`config.mk`:
```
export PLATFORM = asap7
export DESIGN_NAME = ser_tx_stage
export DESIGN_NICKNAME = d
export VERILOG_FILES = /design/src/rtl/ser_pkg.sv /design/src/rtl/clk_en_gen.sv /design/src/rtl/ser_tx_stage.sv
export SDC_FILE = /design/constraint.sdc
export NUM_CORES = 1
export LEC_CHECK = 0
export BUFFER_PORTS_ARGS = -buffer_cell BUFx4_ASAP7_75t_R
export CAP_MARGIN = 20
export CORE_ASPECT_RATIO = 0.8
export CORE_MARGIN = 1.2
export CORE_UTILIZATION = 45
export CORNER = TC
export DETAILED_ROUTE_END_ITERATION = 10
export PLACE_DENSITY = 0.66
export SYNTH_ARGS = -nofsm -noshare
export SYNTH_HDL_FRONTEND = slang
export SYNTH_SLANG_ARGS = --single-unit
```
`constraint.sdc`:
```
# times in ps, capacitances in fF
create_clock -name clk -period 220 [get_ports clk]
set_clock_uncertainty 10 [all_clocks]
set_input_delay 22 -clock clk [delete_from_list [all_inputs] [get_ports clk]]
set_output_delay 22 -clock clk [all_outputs]
set_load 5 [all_outputs]
```
`src/rtl/ser_pkg.sv`:
```
// ---------------------------------------------------------------------------
// ser_pkg: definitions shared by the serial transmit feeder and the downstream
// shift-register / counter stages.
//   state_e     : FSM encoding of the transmit stage (ST_IDLE, ST_SHIFT)
//   SER_DATA_W  : default word width used across the serial datapath
//   SER_DIV     : default clk_en period in clk cycles
//   even_parity : XOR reduction helper (zero-extended input up to 64 bits)
// ---------------------------------------------------------------------------
package ser_pkg;

    typedef enum logic {
        ST_IDLE  = 1'b0,
        ST_SHIFT = 1'b1
    } state_e;

    localparam int SER_DATA_W = 32'sd4;
    localparam int SER_DIV    = 32'sd2;

    // Even parity bit: set when the word holds an odd number of ones.
    function automatic logic even_parity(input logic [63:0] v);
        return ^v;
    endfunction

endpackage

```
`src/rtl/clk_en_gen.sv`:
```
// ---------------------------------------------------------------------------
// clk_en_gen: free-running prescaler producing a registered one-cycle tick
// every DIV clk cycles. DIV=1 gives a tick on every cycle after reset.
// Ports:
//   clk    in  : system clock, rising edge
//   rst    in  : asynchronous active-low reset
//   clk_en out : registered tick, high while the count sits at DIV-1
// ---------------------------------------------------------------------------
module clk_en_gen
    import ser_pkg::*;
#(
    parameter int DIV = SER_DIV
) (
    input  logic clk,
    input  logic rst,
    output logic clk_en
);

    localparam int            CW      = (DIV > 32'sd1) ? $clog2(DIV) : 32'sd1;
    localparam logic [CW-1:0] CNT_MAX = CW'(DIV - 32'sd1);

    logic [CW-1:0] cnt_q;
    logic [CW-1:0] cnt_d;
    logic          clk_en_q;
    logic          clk_en_d;

    // Next count with wrap; the tick flop is aligned with the count it reports.
    always_comb begin
        if (cnt_q == CNT_MAX) begin
            cnt_d = '0;
        end else begin
            cnt_d = cnt_q + CW'(1'b1);
        end
        clk_en_d = (cnt_d == CNT_MAX);
    end

    // Prescaler state and registered tick.
    always_ff @(posedge clk or negedge rst) begin
        if (!rst) begin
            cnt_q    <= '0;
            clk_en_q <= 1'b0;
        end else begin
            cnt_q    <= cnt_d;
            clk_en_q <= clk_en_d;
        end
    end

    assign clk_en = clk_en_q;

endmodule

```
`src/rtl/ser_tx_stage.sv`:
```
// ---------------------------------------------------------------------------
// ser_tx_stage: accepts parallel words over valid/ready, buffers one word and
// serialises it onto ser_out, one bit per clk_en tick, framed by ser_en.
// Build option: define SER_TX_PARITY_EN to append an even-parity bit after
// the data bits of every word (DATA_W+1 ticks per word).
// Ports:
//   clk      in  : system clock, rising edge
//   rst      in  : asynchronous active-low reset
//   in_data  in  : word to transmit (DATA_W bits)
//   in_valid in  : in_data is valid
//   in_ready out : holding buffer empty; accept on in_valid & in_ready
//   clk_en   out : shared tick, one cycle every DIV cycles
//   ser_out  out : current serial bit
//   ser_en   out : ser_out carries a valid bit
//   busy     out : a word is in the shifter or the buffer
//   done     out : pulse on the tick consuming the last bit of a word
// ---------------------------------------------------------------------------
module ser_tx_stage
    import ser_pkg::*;
#(
    parameter int DATA_W    = SER_DATA_W,
    parameter int DIV       = SER_DIV,
    parameter bit MSB_FIRST = 1'b1
) (
    input  logic              clk,
    input  logic              rst,
    input  logic [DATA_W-1:0] in_data,
    input  logic              in_valid,
    output logic              in_ready,
    output logic              clk_en,
    output logic              ser_out,
    output logic              ser_en,
    output logic              busy,
    output logic              done
);

`ifdef SER_TX_PARITY_EN
    localparam int SH_W = DATA_W + 32'sd1;
`else
    localparam int SH_W = DATA_W;
`endif
    localparam int              BC_W    = (SH_W > 32'sd1) ? $clog2(SH_W) : 32'sd1;
    localparam logic [BC_W-1:0] BC_LAST = BC_W'(SH_W - 32'sd1);

    // Shifter image of a word; the parity bit sits where it leaves last.
    function automatic logic [SH_W-1:0] load_word(input logic [DATA_W-1:0] w);
`ifdef SER_TX_PARITY_EN
        logic p;
        p = even_parity(64'(w));
        if (MSB_FIRST) begin
            return {w, p};
        end else begin
            return {p, w};
        end
`else
        return w;
`endif
    endfunction

    function automatic logic head_bit(input logic [SH_W-1:0] v);
        if (MSB_FIRST) begin
            return v[SH_W-1];
        end else begin
            return v[0];
        end
    endfunction

    function automatic logic [SH_W-1:0] advance(input logic [SH_W-1:0] v);
        if (MSB_FIRST) begin
            return v << 1'b1;
        end else begin
            return v >> 1'b1;
        end
    endfunction

    state_e            state_q, state_d;
    logic [SH_W-1:0]   shift_q, shift_d;
    logic [BC_W-1:0]   bitcnt_q, bitcnt_d;
    logic [DATA_W-1:0] buf_q, buf_d;
    logic              buf_full_q, buf_full_d;
    logic              in_ready_q, in_ready_d;
    logic              ser_en_q, ser_en_d;
    logic              ser_out_q, ser_out_d;
    logic              busy_q, busy_d;
    logic              done_arm_q, done_arm_d;
    logic              clk_en_s;
    logic              accept_s;
    logic              load_s;

    clk_en_gen #(
        .DIV (DIV)
    ) u_clk_en_gen (
        .clk    (clk),
        .rst    (rst),
        .clk_en (clk_en_s)
    );

    // Handshake, buffer, shifter FSM and next values of the output flops.
    always_comb begin
        state_d  = state_q;
        shift_d  = shift_q;
        bitcnt_d = bitcnt_q;
        load_s   = 1'b0;
        accept_s = in_valid & in_ready_q;

        case (state_q)
            ST_IDLE: begin
                // Loading does not wait for a tick.
                if (buf_full_q) begin
                    shift_d  = load_word(buf_q);
                    bitcnt_d = BC_LAST;
                    load_s   = 1'b1;
                    state_d  = ST_SHIFT;
                end else begin
                    state_d  = ST_IDLE;
                end
            end
            ST_SHIFT: begin
                if (clk_en_s) begin
                    if (bitcnt_q != '0) begin
                        shift_d  = advance(shift_q);
                        bitcnt_d = bitcnt_q - BC_W'(1'b1);
                    end else if (buf_full_q) begin
                        // Reload straight away so the next word follows with no gap tick.
                        shift_d  = load_word(buf_q);
                        bitcnt_d = BC_LAST;
                        load_s   = 1'b1;
                    end else begin
                        state_d  = ST_IDLE;
                    end
                end else begin
                    state_d = ST_SHIFT;
                end
            end
            default: begin
                state_d = ST_IDLE;
            end
        endcase

        // Accept and drain are exclusive: in_ready is low whenever the buffer is full.
        buf_d      = accept_s ? in_data : buf_q;
        buf_full_d = accept_s ? 1'b1 : (load_s ? 1'b0 : buf_full_q);

        in_ready_d = ~buf_full_d;
        busy_d     = (state_d == ST_SHIFT) | buf_full_d;
        ser_en_d   = (state_d == ST_SHIFT);
        ser_out_d  = (state_d == ST_SHIFT) ? head_bit(shift_d) : 1'b0;
        done_arm_d = (state_d == ST_SHIFT) && (bitcnt_d == '0);
    end

    // All state and output flops; reset discards any partial or buffered word.
    always_ff @(posedge clk or negedge rst) begin
        if (!rst) begin
            state_q    <= ST_IDLE;
            shift_q    <= '0;
            bitcnt_q   <= '0;
            buf_q      <= '0;
            buf_full_q <= 1'b0;
            in_ready_q <= 1'b0;
            ser_en_q   <= 1'b0;
            ser_out_q  <= 1'b0;
            busy_q     <= 1'b0;
            done_arm_q <= 1'b0;
        end else begin
            state_q    <= state_d;
            shift_q    <= shift_d;
            bitcnt_q   <= bitcnt_d;
            buf_q      <= buf_d;
            buf_full_q <= buf_full_d;
            in_ready_q <= in_ready_d;
            ser_en_q   <= ser_en_d;
            ser_out_q  <= ser_out_d;
            busy_q     <= busy_d;
            done_arm_q <= done_arm_d;
        end
    end

    assign in_ready = in_ready_q;
    assign clk_en   = clk_en_s;
    assign ser_out  = ser_out_q;
    assign ser_en   = ser_en_q;
    assign busy     = busy_q;
    // done_arm_q marks the final bit; the registered tick picks the cycle it is consumed.
    assign done     = done_arm_q & clk_en_s;

endmodule

```
==> flow_summary.yaml, run 1 <==
clock_tree:
  root_buffer: "BUFx2"
  numClockSinks: 17
  cts_max_path_buffers: 2
  cts_resized: 0
  clk_pin_slew_worst_paths_ps: 29
  clock_latency_ps: 44
  cts_buffers: 3
  htreeDepth: 1
  cts_tree: "built"
logic_synthesis:
  syn_inst: 82
  synth_area_um2: 12.5
  yosysUniqueCellTypes: 25
  syn_area_per_cell_um2: 0.153
  ys_ff_latch: 17
  yosysSeqAreaShare: 0.515
  yosysWarnings: 1
finish:
  fillers: 148
  fin_area_um2: 16.1
  multi_input_area_um2: 4.74
  register_area_um2: 6.44
  nets: 130
  area_delta_synth_final_pct: 28.9
  antennaDiodeCount: 0
  drive_gt1_frac: 0.393
placement:
  place_area_um2: 15.3
  io_buffers: 12
  gp_congestion: 0.460
  post-dp-hpwl_um: 151
routing:
  routedLengthm2_um: 76
  dr_wl_m3_um: 98
  ant_nets: 0
  wirelength_um: 203
  wl_per_cell_um: 1.32
  firstDrtPassIters: 2
  wl_m4_um: 20
  drt_iter0_drc: 19
  num_vias: 845
  drc: 0
  via_per_inst: 5.49
setup_path:
  crit_type: "register to register"
  crit_required_ps: 240
  critPathCaptureType: "register"
  worstPathArrival_ps: 234
  crit_fanout: 5
  critPathLaunchType: "register"
power_and_ir_drop:
  irDropWorstVdd_v: 0.0117
  leakage_uw: 0.0118
  power_density_nw_per_um2: 28000
global_routing:
  grt.busiest_layer: "M2"
  grt_pass1_vias: 779
  grt-ovfl-total: 0
  use_m4: 0.0262
  use_m2: 0.0929
  use_m3: 0.0881
  grt_util_all_layers: 0.0452
  grt_pass1_wl_um: 332
  grt_max_degree: 18
sta:
  max_freq_mhz: 4670
  slew_violations: 0
  hold_viol: 0
  hold_slack_ps: 3.82
  setup_violations: 0
  relSlewSlack: 0.767
  fin_crit_sh: 0.973
  worstMarginPinSlew_ps: 74.7
  finalCriticalPeriod_ps: 214
die:
  die_w_um: 8.29
  rows: 16
  fp.dieArea_um2: 59.0
  design.core.area_um2: 25.2
  ios: 13
  initial_core_util: 0.497
  fp.dieH_um: 7.12
job:
  drv_cap: 0
outcome:
  status: "finished clean"
worst_hold_path:
  min_path_type: "input pin to register"
==> what timing repair did <==
| item | 4_1_cts | 5_1_grt |
|---|---|---|
| pin swaps | 0 | 0 |
| setup buffers | 1 | 1 |
| hold endpoints to repair | 20 | 0 |
| endpoints found under the setup margin | 1 | 1 |
| gates cloned | 0 | 0 |
| hold buffers | 5 | 0 |
==> path summary, 6_finish.rpt <==
check	startpoint	slack, ps	to	cells after the start
setup / recovery	ser_en	6	bitcnt_q[0]	5
hold / removal	in_data[3]	4	buf_q[3]	3
setup reg to reg	ser_en	6	bitcnt_q[0]	5
hold reg to reg	u_clk_en_gen.clk_en	60	u_clk_en_gen.clk_en	1
max in group asynchronous	rst	169	buf_q[0]	3
min in group asynchronous	rst	8	done_arm_q	3
==> cells in the final DEF (no fill, tap or decap), drive strengths merged, types with 3 or more instances in the layout <==
cell       count
INV           13
NAND2          7
OR4            3
AND2           4
AND3           3
BUF           28
DFFASRHQN     17
OA21           8
AO21           7
NOR2           4
OAI21          3
OR3            3
TIEHI         17
==> final cells by class <==
cell class | instances | share of cell area
clock buffers | 4 | 0.0181
repair buffers | 24 | 0.140
inverters | 13 | 0.0443
tie cells | 17 | 0.0461
multi-input cells | 47 | 0.294
well taps | 32 | 0.0579
flip-flops and latches | 17 | 0.400
==> critical path, stage by stage (launching register included) <==
cell	delay (ps)
DFFASRHQNx1	83
BUFx3	33
BUFx3	19
OA21x2	24
NOR2x1	9
OA21x2	21
==> flip-flops by register name, summed over array words and instances, names as in the netlist <==
| register | flops |
|---|---|
| buf_q | 4 |
| shift_q | 4 |
| bitcnt_q | 2 |
| buf_full_q | 1 |
| busy | 1 |
| done_arm_q | 1 |
| in_ready | 1 |
| ser_en | 1 |
| ser_out | 1 |
| u_clk_en_gen.clk_en | 1 |
==> per-layer routing <==
layer / vias up / share of wire
M4: 10 / 0.099
M5: 0 / 0.039
M2: 461 / 0.37
M7: - / 0
M6: 0 / 0
M3: 45 / 0.48
M1: 329 / -
==> per-stage QoR <==
| step | TNS (ps) | instances | setup WS, ps | power, uW | util |
|---|---|---|---|---|---|
| final | 0 | 154 | 5.85 | 451 | 0.640 |
| after global routing | -0.842 | 154 | -0.842 | 469 | 0.640 |
| after CTS | 0 | 153 | 5.72 | 451 | 0.637 |
| after detailed placement | 0 | 143 | 9.37 | 403 | 0.607 |
| after global placement | 0 | 143 | 12.8 | 401 | 0.607 |
| after floorplan | 0 | 98 | 8.07 | 362 | - |
==> cell families after synthesis <==
logic type | after synthesis | synth area share
compound gates | 22 | 0.195
flops | 17 | 0.515
other cells | 1 | 0.00350
buf+inv | 17 | 0.103
simple gates | 24 | 0.171
xor+xnor | 1 | 0.0128
==> synthesized netlist by cell type <==
library cell	count	area (um2)
AND2x2	4	0.350
AND3x1	3	0.262
AO21x1	5	0.437
AO21x2	2	0.204
AO221x1	1	0.146
AO22x1	1	0.131
AO31x2	1	0.233
BUFx12f	1	0.262
BUFx2	1	0.0729
BUFx3	1	0.0875
BUFx6f	1	0.146
DFFASRHQNx1	17	6.44
INVx1	10	0.437
INVx2	1	0.0583
INVx3	1	0.0729
INVx8	1	0.146
NAND2x1	7	0.612
NOR2x1	4	0.350
OA211x2	1	0.117
OA21x2	8	0.816
OAI21x1	3	0.350
OR3x1	3	0.262
OR4x1	3	0.306
TIEHIx1	1	0.0437
XNOR2x2	1	0.160
==> power by group <==
group / switching, uW / leakage (uW) / internal [uW]
Sequential: 21.3 / 0.00306 / 143
Clock: 26.6 / 0.000273 / 18.5
Combinational: 118 / 0.00844 / 124
Total: 166 / 0.0118 / 286
(Power assumes the default switching activity.)
==> run 2: changes to the inputs <==
==> constraint.sdc (replaced) <==
# times in ps, capacitances in fF
create_clock -name clk -period 240 [get_ports clk]
set_clock_uncertainty 10 [all_clocks]
set_input_delay 24 -clock clk [delete_from_list [all_inputs] [get_ports clk]]
set_output_delay 24 -clock clk [all_outputs]
set_load 5 [all_outputs]
==> run 2 against run 1 <==
  * First-iteration DRC count down 21%
  * Global-route usage about the same
  * Sequential power shrank 8%
==> flow_summary.yaml, run 2 (same netlist as run 1, synthesis figures left out) <==
outcome:
  status: "finished clean"
finish:
  finalCoreUtilization: 0.633
  reg.largest.list: "buf_q: 4 flops, shift_q: 4 flops, bitcnt_q: 2 flops"
  antennaDiodeCount: 0
  nets: 127
  drive_gt1_frac: 0.378
  layout_common_cells: "DFFASRHQNx1 (17), TIEHIx1 (17), BUFx4 (12)"
  area_delta_synth_final_pct: 27.4
sta:
  hold_viol: 0
  max_freq_mhz: 4340
  relSlewSlack: 0.756
  worstMarginPinSlew_ps: 78.1
  rsz0062_at_grt: "false"
  setup_tns_ps: 0
  setup_violations: 0
  finalCriticalPeriod_ps: 230
  fin_crit_sh: 0.960
  slew_violations: 0
setup_path:
  path_delay_family: "flip-flops"
  cp_num_cells: 2
  reg2reg_depth: 3
  path_buf_inv: 2
  cp_slowest_stage_delay_ps: 94
  crit_required_ps: 206
  cp_cell_sequence: "INVx3 > BUFx4"
  critPathCaptureType: "output port"
  crit_type: "register to output port"
  critPathLaunchType: "register"
  r2r_slack_ps: 23
  cpMaxStageDelayCell: "DFFASRHQNx1"
  crit_fanout: 9
  worstPathArrival_ps: 196
clock_tree:
  cts_tree: "built"
  root_buffer: "BUFx2"
  clock_latency_ps: 45
  cts_resized: 0
  hold_buffers: 5
  numClockSinks: 17
  cts_setup_buffers: 0
  cts_buffers: 3
  clk_pin_slew_worst_paths_ps: 31
  cts_max_path_buffers: 2
  htreeDepth: 1
die:
  ios: 13
  fp.dieH_um: 7.12
  rows: 16
  initial_core_util: 0.497
  design.core.area_um2: 25.2
  die_w_um: 8.29
  fp.dieArea_um2: 59.0
global_routing:
  use_m2: 0.103
  grt_pass1_wl_um: 332
  grt-ovfl-total: 0
  use_m4: 0.0163
  grt_util_all_layers: 0.0450
  grt_pass1_vias: 771
  grt.busiest_layer: "M2"
  grt_max_degree: 18
  use_m3: 0.0782
power_and_ir_drop:
  irDropWorstVdd_v: 0.0106
  leakage_uw: 0.0113
  power_density_nw_per_um2: 26500
routing:
  wirelength_um: 191
  drt_iter0_drc: 15
  dr_wl_m3_um: 82
  wl_m4_um: 16
  drc: 0
  firstDrtPassIters: 3
  wl_per_cell_um: 1.26
  num_vias: 813
  routedLengthm2_um: 81
  via_per_inst: 5.38
  ant_nets: 0
worst_hold_path:
  min_path_type: "input pin to register"
  hold_depth: 3
job:
  drv_cap: 0
placement:
  io_buffers: 12
  post-dp-hpwl_um: 146
  gp_congestion: 0.455
run 2: worst reg2reg max path, stage delays in order (launching register included):
cell and delay (ps):
DFFASRHQNx1 93, AO31x2 54, OA211x2 31, AO21x2 16
run 2: final timing paths:
path                                  from          to
worst min-delay path            in_data[3]    buf_q[3]
worst max register to register      ser_en  shift_q[1]
worst min register to register    buf_q[0]    buf_q[0]
max in group asynchronous              rst  done_arm_q
worst max-delay path                ser_en      ser_en
min in group asynchronous              rst  shift_q[0]
run 2: final cells by class:
type / count / area [um2]
Fill cell: 135 / 9.26
Sequential cell: 17 / 6.44
Multi-Input combinational cell: 47 / 4.74
Timing Repair Buffer: 21 / 1.94
Tap cell: 32 / 0.933
Tie cell: 17 / 0.744
Inverter: 13 / 0.714
Clock buffer: 4 / 0.423
run 2: through the flow:
stage	instance area (um2)	power [uW]	instances	hold WS (ps)	setup WS, ps
final	15.9	422	151	3.75	9.67
after global routing	15.9	439	151	1.80	0.379
after CTS	15.9	424	151	3.45	9.43
after detailed placement	15.1	367	142	22.4	26.2
after global placement	15.1	367	142	22.3	27.9
after floorplan	13.2	332	98	-7.16	28.1
run 2: where the power goes:
group          switching [uW]  internal (uW)
sequential               20.8            131
combinational             103            110
clock                    26.9           30.3
total                     151            271
run 2: metal layers:
metal	up-vias	part of all wire
M7	-	0
M6	0	0
M5	0	0.058
M4	11	0.084
M3	35	0.43
M2	444	0.42
M1	323	-
==> run 3: changes to the inputs <==
--- a/config.mk
+++ b/config.mk
@@ -7,12 +7,12 @@
 export LEC_CHECK = 0
 export BUFFER_PORTS_ARGS = -buffer_cell BUFx4_ASAP7_75t_R
 export CAP_MARGIN = 20
-export CORE_ASPECT_RATIO = 0.8
 export CORE_MARGIN = 1.2
 export CORE_UTILIZATION = 45
 export CORNER = TC
 export DETAILED_ROUTE_END_ITERATION = 10
 export PLACE_DENSITY = 0.66
+export SETUP_SLACK_MARGIN = 30.0
 export SYNTH_ARGS = -nofsm -noshare
 export SYNTH_HDL_FRONTEND = slang
 export SYNTH_SLANG_ARGS = --single-unit
==> run 3 against run 2 <==
  * Routed wire length increased by 11%
  * Flip-flop and latch count is the same
  * Non-clock buffer count increased by 9
  * Sequential share of layout area shrank 2.6 points
  * Critical path type is now register to register
  * Count of clock-buffer cells in the layout unchanged
  * Maximum frequency rose by 7.1%
  * Global-route usage rose by 0.33 points
  * Die area is 0.26% lower
  * Power up 3.1%
  * Register-to-register slack improved by 2 ps
  * Cell count grew 8.6%
  * Clock power is essentially flat
==> flow_summary.yaml, run 3 (same netlist as run 1, synthesis figures left out) <==
finish:
  final_cells: 164
  area_delta_synth_final_pct: 36.2
  fillers: 147
  layout_common_cells: "DFFASRHQNx1 (17), TIEHIx1 (17), BUFx3 (11)"
  antennaDiodeCount: 0
  drive_gt1_frac: 0.422
  reg.largest.list: "buf_q: 4 flops, shift_q: 4 flops, bitcnt_q: 2 flops"
  finalCoreUtilization: 0.677
  nets: 136
power_and_ir_drop:
  irDropWorstVdd_v: 0.0113
  power_density_nw_per_um2: 25500
  leakage_uw: 0.0137
clock_tree:
  clock_latency_ps: 45
  root_buffer: "BUFx2"
  cts_tree: "built"
  clk_pin_slew_worst_paths_ps: 31
  cts_buffers: 3
  htreeDepth: 1
  cts_max_path_buffers: 2
  numClockSinks: 17
job:
  drv_cap: 0
routing:
  drt_iter0_drc: 26
  wl_m4_um: 13
  ant_nets: 0
  via_per_inst: 5.32
  highest_layer: "M5"
  wl_per_cell_um: 1.29
  wirelength_um: 212
  num_vias: 872
  dr_wl_m3_um: 108
  routedLengthm2_um: 80
  firstDrtPassIters: 2
  drc: 0
setup_path:
  path_buf_inv: 2
  path_delay_family: "compound AO/OA/AOI/OAI gates"
  crit_required_ps: 260
  crit_fanout: 8
  worstPathArrival_ps: 235
  cp_slowest_stage_delay_ps: 69
  cp_cell_sequence: "BUFx3 > INVx8 > AO31x2 > OA211x2 > AO21x2"
  critPathLaunchType: "register"
  critPathCaptureType: "register"
  crit_type: "register to register"
  cpMaxStageDelayCell: "DFFASRHQNx1"
worst_hold_path:
  min_path_type: "input pin to register"
sta:
  setup_tns_ps: 0
  slew_violations: 0
  max_freq_mhz: 4650
  finalCriticalPeriod_ps: 215
  relSlewSlack: 0.774
  hold_viol: 0
  setup_violations: 0
  rsz0062_at_grt: "true"
  worstMarginPinSlew_ps: 72.2
  fin_crit_sh: 0.896
die:
  fp.dieArea_um2: 58.9
  die_w_um: 7.67
  fp.dieH_um: 7.67
  rows: 18
  initial_core_util: 0.497
  design.core.area_um2: 25.2
  ios: 13
global_routing:
  grt_pass1_vias: 849
  grt-ovfl-total: 0
  grt_max_degree: 18
  grt_pass1_wl_um: 360
  grt_util_all_layers: 0.0483
placement:
  io_buffers: 12
  dp_cells: 146
  post-dp-hpwl_um: 151
  gp_congestion: 0.474
outcome:
  status: "finished clean"
-- run 3: changes by cell type in the layout (fill, tap and decap cells not counted) --
cell / previous run / this run
BUFx3: 4 / 11
BUFx4: 12 / 10
BUFx6f: 0 / 4
-- run 3: path summary, 6_finish.rpt --
kind / start / cells after the start / to / slack, ps
max: u_clk_en_gen.clk_en / 5 / shift_q[1] / 25
min: in_data[3] / 3 / buf_q[3] / 4
max reg2reg: u_clk_en_gen.clk_en / 5 / shift_q[1] / 25
min reg2reg: buf_q[0] / 2 / buf_q[0] / 60
max in group asynchronous: rst / 3 / ser_en / 190
min in group asynchronous: rst / 3 / done_arm_q / 8
-- run 3: report_power, final --
group	leakage, uW	internal [uW]	switching [uW]
Clock	0.000512	30.3	27.2
Sequential	0.00306	131	17.9
Combinational	0.0101	119	110
Total	0.0137	280	156
-- run 3: what timing repair did --
item	in CTS	in global routing
resized for setup	3	1
setup buffers	8	1
hold buffers	5	0
pin swaps	3	0
hold endpoints to repair	20	0
setup endpoints to repair	8	6
-- run 3: worst register-to-register path: cells and delay by family, from the launching register on --
family          cells  stage delay, ps
buf+inv             2              42
flops               1              69
compound gates      3              79
-- run 3: per-stage QoR --
stage / cell area [um2] / hold WS [ps] / total power [uW] / setup slack (ps)
6_report: 17.0 / 3.91 / 435 / 24.9
5_1_grt: 17.0 / 1.58 / 453 / 20.0
4_1_cts: 16.9 / 3.51 / 436 / 23.2
3_5_place_dp: 15.3 / 22.3 / 368 / 21.3
3_3_place_gp: 15.3 / 22.3 / 366 / 23.4
2_1_floorplan: 13.2 / -7.16 / 331 / 30.0
-- run 3: layout make-up --
class                      count  area [um2]  area share
timing repair buffer          30        2.93       0.172
inverter                      13       0.714      0.0419
multi-input combinational     47        4.74       0.278
sequential                    17        6.44       0.378
clock buffer                   4       0.423      0.0248
tie                           17       0.744      0.0436
tap                           36        1.05      0.0616
-- run 3: routing by layer --
layer | track usage | vias to the layer above
M1 | - | 341
M2 | 0.103 | 483
M3 | 0.0966 | 34
M4 | 0.0127 | 14
M5 | 0.0231 | 0
M6 | 0 | 0
M7 | 0 | -
